<file path="config.mk">
export PLATFORM = asap7
export DESIGN_NAME = inv_mix_columns_seq
export DESIGN_NICKNAME = d
export VERILOG_FILES = /design/src/rtl/inv_mix_columns_seq.sv
export SDC_FILE = /design/constraint.sdc
export NUM_CORES = 1
export LEC_CHECK = 0
export BUFFER_PORTS_ARGS = -buffer_cell BUFx2_ASAP7_75t_R
export CORE_UTILIZATION = 40
export CORNER = BC
export CTS_BUF_LIST = BUFx4_ASAP7_75t_R BUFx8_ASAP7_75t_R BUFx16f_ASAP7_75t_R
export DETAILED_ROUTE_END_ITERATION = 12
export SKIP_LAST_GASP = 1
export SLEW_MARGIN = 10
export SYNTH_ARGS = -nofsm -noshare
export SYNTH_HDL_FRONTEND = slang
export SYNTH_SLANG_ARGS = --single-unit
</file>
<file path="constraint.sdc">
# times in ps, capacitances in fF
create_clock -name clk -period 839 [get_ports clk]
set_clock_uncertainty 20 [all_clocks]
set_input_delay 41.95 -clock clk [delete_from_list [all_inputs] [get_ports clk]]
set_output_delay 41.95 -clock clk [all_outputs]
set_load 3 [all_outputs]
</file>
<file path="src/rtl/inv_mix_columns_seq.sv">
// Iterative AES InvMixColumns engine: accepts a 128-bit state, transforms
// COLS_PER_CYCLE columns per clock in place, then holds the result until taken.
//
// state | meaning
// IDLE  | waiting for an input state, in_ready high
// BUSY  | transforming columns of the working register
// DONE  | result valid, waiting for out_ready
module inv_mix_columns_seq #(
  parameter int COLS_PER_CYCLE = 1
) (
  input  logic         clk,
  input  logic         rst,
  input  logic         in_valid,
  output logic         in_ready,
  input  logic [127:0] in_state,
  output logic         out_valid,
  input  logic         out_ready,
  output logic [127:0] out_state,
  output logic         busy
);

  generate
    if (!(COLS_PER_CYCLE == 1 || COLS_PER_CYCLE == 2 || COLS_PER_CYCLE == 4)) begin : g_bad_cols
      $error("inv_mix_columns_seq: COLS_PER_CYCLE must be 1, 2 or 4");
    end
  endgenerate

  localparam logic [1:0] COL_STEP = 2'(COLS_PER_CYCLE);
  localparam logic [1:0] COL_LAST = 2'(4 - COLS_PER_CYCLE);

  typedef enum logic [1:0] {S_IDLE, S_BUSY, S_DONE} state_e;

  state_e       state_q;
  logic [1:0]   col_q;
  logic [127:0] work_q;
  logic [127:0] work_d;
  logic         in_ready_q;
  logic         out_valid_q;
  logic         busy_q;
  logic [1:0]   idx;

  function automatic logic [7:0] xtime(input logic [7:0] x);
    return {x[6:0], 1'b0} ^ (x[7] ? 8'h1B : 8'h00);
  endfunction

  function automatic logic [31:0] inv_col(input logic [31:0] c);
    logic [7:0] a  [4];
    logic [7:0] m09[4];
    logic [7:0] m0b[4];
    logic [7:0] m0d[4];
    logic [7:0] m0e[4];
    logic [7:0] x2, x4, x8;
    for (int r = 0; r < 4; r++) begin
      a[r]   = c[31-8*r -: 8];
      x2     = xtime(a[r]);
      x4     = xtime(x2);
      x8     = xtime(x4);
      m09[r] = x8 ^ a[r];
      m0b[r] = x8 ^ x2 ^ a[r];
      m0d[r] = x8 ^ x4 ^ a[r];
      m0e[r] = x8 ^ x4 ^ x2;
    end
    return {m0e[0] ^ m0b[1] ^ m0d[2] ^ m09[3],
            m09[0] ^ m0e[1] ^ m0b[2] ^ m0d[3],
            m0d[0] ^ m09[1] ^ m0e[2] ^ m0b[3],
            m0b[0] ^ m0d[1] ^ m09[2] ^ m0e[3]};
  endfunction

  // Column c lives at bits [(3-c)*32 +: 32]; one transform per column slot.
  always_comb begin
    work_d = work_q;
    idx    = '0;
    for (int g = 0; g < COLS_PER_CYCLE; g++) begin
      idx = col_q + 2'(g);
      work_d[(3 - idx) * 32 +: 32] = inv_col(work_q[(3 - idx) * 32 +: 32]);
    end
  end

  always_ff @(posedge clk or posedge rst) begin
    if (rst) begin
      state_q     <= S_IDLE;
      col_q       <= '0;
      work_q      <= '0;
      in_ready_q  <= 1'b1;
      out_valid_q <= 1'b0;
      busy_q      <= 1'b0;
    end else begin
      case (state_q)
        S_IDLE: begin
          if (in_valid) begin
            work_q     <= in_state;
            col_q      <= '0;
            state_q    <= S_BUSY;
            in_ready_q <= 1'b0;
            busy_q     <= 1'b1;
          end
        end
        S_BUSY: begin
          work_q <= work_d;
          if (col_q == COL_LAST) begin
            col_q       <= '0;
            state_q     <= S_DONE;
            out_valid_q <= 1'b1;
          end else begin
            col_q <= col_q + COL_STEP;
          end
        end
        S_DONE: begin
          if (out_ready) begin
            state_q     <= S_IDLE;
            out_valid_q <= 1'b0;
            in_ready_q  <= 1'b1;
            busy_q      <= 1'b0;
          end
        end
        default: begin
          state_q     <= S_IDLE;
          col_q       <= '0;
          in_ready_q  <= 1'b1;
          out_valid_q <= 1'b0;
          busy_q      <= 1'b0;
        end
      endcase
    end
  end

  assign in_ready  = in_ready_q;
  assign out_valid = out_valid_q;
  assign busy      = busy_q;
  assign out_state = work_q;

endmodule

</file>
==> out/metrics.yaml, run 1 <==
detailed_routing:
  drtIter0Drc: 429
  wl_um: 5023
  dr.pass1.iters: 4
  num_vias: 14000
  ant_nets: 0
  drc_errors: 0
  vias_per_cell: 7.032
  avgRoutedWirePerCell_um: 2.523
clocking:
  clock_latency_ps: 84
  path_clk_slew_ps: 11
  cts.sinks: 135
  cts_tree: "done"
  cts_resized: 0
  post-cts-setup-buffers: 0
  clk_path_buf_depth: 2
  cts-root-buf: "BUFx4"
  cts_made_buffers: 17
  h-tree-depth: 4
  cts.hold.buffers_added: 316
worst_setup_path:
  critPathLaunchType: "flop"
  reg2regPathDepth: 10
  critPathKind: "flop to flop"
  crit_arrival_ps: 537
  crit_path_end_kind: "flop"
  required_ps: 882
  r2r-end: "out_state[5]"
  crit_start: "col_q[1]"
  crit_fanout: 37
  ff2ff_setup_slack_ps: 345
  reg2reg_from: "col_q[1]"
placed_design:
  dpl_worst_slack_ps: 372.8
  dp_hpwl_um: 3398
  routabilityCongestion: 0.5824
  io_buffer_count: 262
timing:
  finalCritPeriodShare_pct: 58.82
  fin_crit_ps: 493.5
  setup_violations: 0
  fmax_mhz: 2026
  slew_headroom_pct: 28.15
  finalHoldViolations: 1
  layout_setup_ws_ps: 345.5
  hold-worst-slack_ps: -0.1193
  tns_ps: 0
  rsz0062_at_grt: "false"
  slew_viol_final: 0
  worst_slew_pin_slew_ps: 229.9
synthesis:
  syn-cell-area_um2: 152.3
  yosysWarnings: 1
  yosys.area_share.simple_pct: 17.36
  synthFlopType: "DFFASRHQNx1"
  synthAdderAreaFrac_pct: 0
  synth_cell_types: 27
  synth_comb_area_leader: "XOR/XNOR gates"
  synth-xor-area-share_pct: 23.59
  syn_avg_cell_area_um2: 0.1420
  syn_inst: 1073
  synth_async_sr_flop_share_pct: 100.0
  synth-compound-area-share_pct: 17.17
  synth-seq-cells: 135
  seq_area_frac_synth_pct: 33.59
cells_and_area:
  layout.nets: 1968
  area_delta_synth_final_pct: 39.68
  n_antenna_cell: 0
  multiInputGateArea_um2: 88.62
  final_cell_mix: "BUFx2, XNOR2x2, DFFASRHQNx1, TIEHIx1, INVx1"
  drive_gt1_share_pct: 56.46
  nFillCells: 2037
  seq_area_um2: 51.18
  mostFrequentLayoutCell: "BUFx2"
floorplan:
  core.rowCount: 71
  io_pins: 263
  die_y_um: 21.52
  die_w_um: 21.52
  core_um2: 372.7
  initial_utilization_pct: 40.88
  die-area_um2: 462.9
worst_hold_path:
  hold_class: "input pin to async pin"
outcome:
  status: "finished with violations"
  violations: "hold timing"
global_route:
  first_global_vias: 12380
  gr-total-overflow: 0
  grt_start_max_net_pins: 95
  grt_pass1_wl_um: 7212
  grtUsageTotal_pct: 12.70
job:
  drv_cap: 0
sequential cells by signal, summed over array words and instances, names as in the netlist:
register	count
out_state	128
col_q	2
state_q	2
busy	1
out_valid	1
in_ready	1
final cells by class:
class	count	share of cell area, %
Timing Repair Buffer	683	23.47
Inverter	137	2.850
Tie cell	135	2.775
Clock inverter	14	0.7605
Tap cell	142	1.946
Multi-Input combinational cell	727	41.64
Sequential cell	135	24.05
Clock buffer	18	2.508
synthesized netlist by cell type, types with 11 or more instances:
| cell | number | share of area (%) |
|---|---|---|
| AND3x1 | 11 | 0.63 |
| XNOR2x1 | 40 | 4.6 |
| DFFASRHQNx1 | 135 | 34 |
| XOR2x2 | 24 | 2.5 |
| XNOR2x2 | 151 | 16 |
| INVx1 | 136 | 3.9 |
| AO221x1 | 58 | 5.6 |
| OR3x1 | 113 | 6.5 |
| BUFx2 | 60 | 2.9 |
| NOR2x2 | 14 | 1.3 |
| NAND2x1 | 66 | 3.8 |
| NOR2x1 | 82 | 4.7 |
| OA211x2 | 120 | 9.2 |
| AO21x1 | 23 | 1.3 |
worst max-delay path, cell delays in order (launching register included):
cell	delay (ps)
DFFASRHQNx1	119
INVx3	63
OA211x2	57
NOR2x2	17
XNOR2x2	34
XOR2x1	23
XOR2x1	25
XOR2x2	35
XNOR2x1	24
AO221x2	27
BUFx2	14
how the worst max path moves through the flow:
stage,endpoint,slack [ps],cells after the start
4_1_cts,out_state[5],356,10
3_3_place_gp,out_state[61],377,9
6_report,out_state[5],345,10
5_1_grt,out_state[5],335,10
2_1_floorplan,in_ready,426,1
3_5_place_dp,out_state[29],373,9
metal layers:
metal / GRT usage, % / vias up / wire (µm)
M7: 0 / - / 2
M6: 0 / 4 / 0
M5: 2.867 / 6 / 174
M4: 2.890 / 212 / 558
M3: 26.45 / 1142 / 2513
M2: 29.54 / 7701 / 1773
M1: - / 4936 / -
cells by family after synthesis:
| family | after synthesis |
|---|---|
| AND/OR/NAND/NOR | 293 |
| XOR/XNOR | 220 |
| AO/OA/AOI/OAI | 214 |
| buffers and inverters | 210 |
| flip-flops | 135 |
| other | 1 |
stage by stage:
step	std cells	hold WS [ps]	instance area [µm²]	utilization [%]
floorplan	1207	18.26	158.2	-
global placement	1544	20.17	175.6	47.12
detailed placement	1544	20.14	175.6	47.12
CTS	1892	-20.47	205.6	55.16
global route	1991	-0.3312	212.8	57.10
finish	1991	-0.1193	212.8	57.10
Power of run 1 is left out: the tool's default activity adds up to more than one toggle a clock period on the data nets, which glitch-free logic cannot reach.
==> inputs of run 2 (changes only) <==
--- a/config.mk
+++ b/config.mk
@@ -10,6 +10,7 @@
 export CORNER = BC
 export CTS_BUF_LIST = BUFx4_ASAP7_75t_R BUFx8_ASAP7_75t_R BUFx16f_ASAP7_75t_R
 export DETAILED_ROUTE_END_ITERATION = 12
+export PLACE_DENSITY = 0.65
 export SKIP_LAST_GASP = 1
 export SLEW_MARGIN = 10
 export SYNTH_ARGS = -nofsm -noshare
==> constraint.sdc (replaced) <==
# times in ps, capacitances in fF
create_clock -name clk -period 450 [get_ports clk]
set_clock_uncertainty 20 [all_clocks]
set_input_delay 22.5 -clock clk [delete_from_list [all_inputs] [get_ports clk]]
set_output_delay 22.5 -clock clk [all_outputs]
set_load 3 [all_outputs]
==> run 2 against run 1 <==
  * The run now ends clean
  * Critical endpoint is now out_state[84]
  * Largest cell class unchanged
  * Core utilization up 4.9 points
  * Sequential share of layout area decreased by 1.9 points
  * Fmax grew 23%
  * Non-clock buffer count increased by 251
  * Die area did not move
  * Final area grew 8.6%
==> out/metrics.yaml, run 2 (synthesis results as in run 1) <==
timing:
  rsz0062_at_grt: "false"  # unchanged
  tns_ps: 0  # unchanged
  finalHoldViolations: 0  # was 1
  slew_headroom_pct: 37.16  # was 28.15%
  setup_violations: 0  # unchanged
  slew_viol_final: 0  # unchanged
  worst_slew_pin_slew_ps: 201.1  # was 229.9 ps
  fin_crit_ps: 400.5  # was 493.5 ps
  finalCritPeriodShare_pct: 89.00  # was 58.82%
  fmax_mhz: 2497  # was 2026 MHz
cells_and_area:
  drive_gt1_share_pct: 61.65  # was 56.46%
  final_cell_mix: "BUFx2, XNOR2x2, DFFASRHQNx1, TIEHIx1, INVx1"  # unchanged
  n_antenna_cell: 0  # unchanged
  layout.nets: 2219  # was 1,968
  largest_reg_flops: 128  # unchanged
  mostFrequentLayoutCell: "BUFx2"  # unchanged
  area_delta_synth_final_pct: 51.66  # was 39.68%
clocking:
  clk_path_buf_depth: 2  # unchanged
  cts_made_buffers: 17  # unchanged
  h-tree-depth: 4  # unchanged
  clock_latency_ps: 82  # was 84 ps
  cts.sinks: 135  # unchanged
  cts_resized: 0  # unchanged
  post-cts-setup-buffers: 0  # unchanged
  cts-root-buf: "BUFx4"  # unchanged
  cts_tree: "done"  # unchanged
  cts.hold.buffers_added: 319  # was 316
  path_clk_slew_ps: 11  # about the same
detailed_routing:
  wl_m2_um: 1775  # was 1773 µm
  m3_wirelength_um: 2781  # was 2513 µm
  drtIter0Drc: 431  # was 429
  wl_um: 5423  # was 5023 µm
  dr.pass1.iters: 4  # unchanged
  drc_errors: 0  # unchanged
  avgRoutedWirePerCell_um: 2.420  # was 2.523 µm
  m4_length_um: 671  # was 558 µm
  num_vias: 15370  # was 14,000
  ant_nets: 0  # unchanged
  vias_per_cell: 6.858  # was 7.032
floorplan:
  die_w_um: 21.52  # unchanged
  die-area_um2: 462.9  # unchanged
  io_pins: 263  # unchanged
  core_um2: 372.7  # unchanged
  initial_utilization_pct: 40.88  # unchanged
  die_y_um: 21.52  # unchanged
  core.rowCount: 71  # unchanged
worst_setup_path:
  ff2ff_setup_slack_ps: 50  # was 345 ps
  crit_path_end_kind: "flop"  # unchanged
  required_ps: 493  # was 882 ps
  crit_fanout: 38  # was 37
  reg2reg_from: "col_q[0]"  # was col_q[1]
  reg2regPathDepth: 10  # unchanged
  critPathLaunchType: "flop"  # unchanged
  critPathKind: "flop to flop"  # unchanged
  r2r-end: "out_state[84]"  # was out_state[5]
  crit_arrival_ps: 443  # was 537 ps
worst_hold_path:
  hold_path_depth: 7
  worstHoldStart: "in_state[55]"
  holdPathEnd: "out_state[55]"
  hold_class: "input pin to flop"  # was input pin to async pin
job:
  drv_cap: 0  # unchanged
placed_design:
  dp_hpwl_um: 3509  # was 3398 µm
  routabilityCongestion: 0.5905  # was 0.5824
  io_buffer_count: 262  # unchanged
global_route:
  grt_start_max_net_pins: 77  # was 95
  grtUsageTotal_pct: 12.84  # was 12.70%
  first_global_vias: 12470  # was 12,380
  grt_pass1_wl_um: 7234  # was 7212 µm
  gr-total-overflow: 0  # unchanged
outcome:
  status: "finished clean"  # was finished with violations
-- run 2: changes by cell type in the layout (fill, tap and decap cells not counted), sizes merged --
cell     change
INV          -1
CKINVDC      -2
BUF        +253
-- run 2: critical path: stages (launching register included) --
cell and delay [ps]:
DFFASRHQNx1 74, BUFx6f 33, OA211x2 38, NOR2x1 27, XOR2x2 36, XNOR2x1 16
XNOR2x2 33, XNOR2x2 24, XNOR2x1 20, OA211x2 24, BUFx2 13
-- run 2: how the worst max path moves through the flow --
stage / from / end / slack [ps] / depth (start not counted)
2_1_floorplan: rst / in_ready / 56 / 1
3_3_place_gp: col_q[0] / out_state[92] / 80 / 10
3_5_place_dp: col_q[0] / out_state[68] / 77 / 10
4_1_cts: col_q[0] / out_state[92] / 62 / 11
5_1_grt: col_q[0] / out_state[28] / 45 / 10
6_report: col_q[0] / out_state[84] / 50 / 10
-- run 2: stage by stage --
step	area [µm²]	cells	setup slack [ps]	hold WS (ps)	util, %
finish	231.0	2241	49.51	2.087	62.00
detailed placement	176.8	1557	77.10	20.39	47.45
global placement	176.8	1557	80.27	20.13	47.45
CTS	206.7	1907	61.81	-41.51	55.47
global route	231.0	2241	44.82	-1.124	62.00
floorplan	158.2	1207	56.35	7.898	-
-- run 2: metal layers --
metal	share of wire (%)	GRT usage, %	vias up
M2	33	29.57	8355
M7	0	0	-
M3	51	26.72	1362
M5	3.6	3.158	0
M4	12	2.983	218
M1	-	-	5434
M6	0	0	0
-- run 2: cell type report --
cell class                 count  area, µm²
multi-input combinational    727      88.62
tie                          135      5.905
timing repair buffer         934      68.54
fill                        1824      141.6
tap                          142      4.141
sequential                   135      51.18
clock buffer                  20      5.686
inverter                     137      6.065
clock inverter                11     0.9185
Power of run 2 is left out for the same reason.
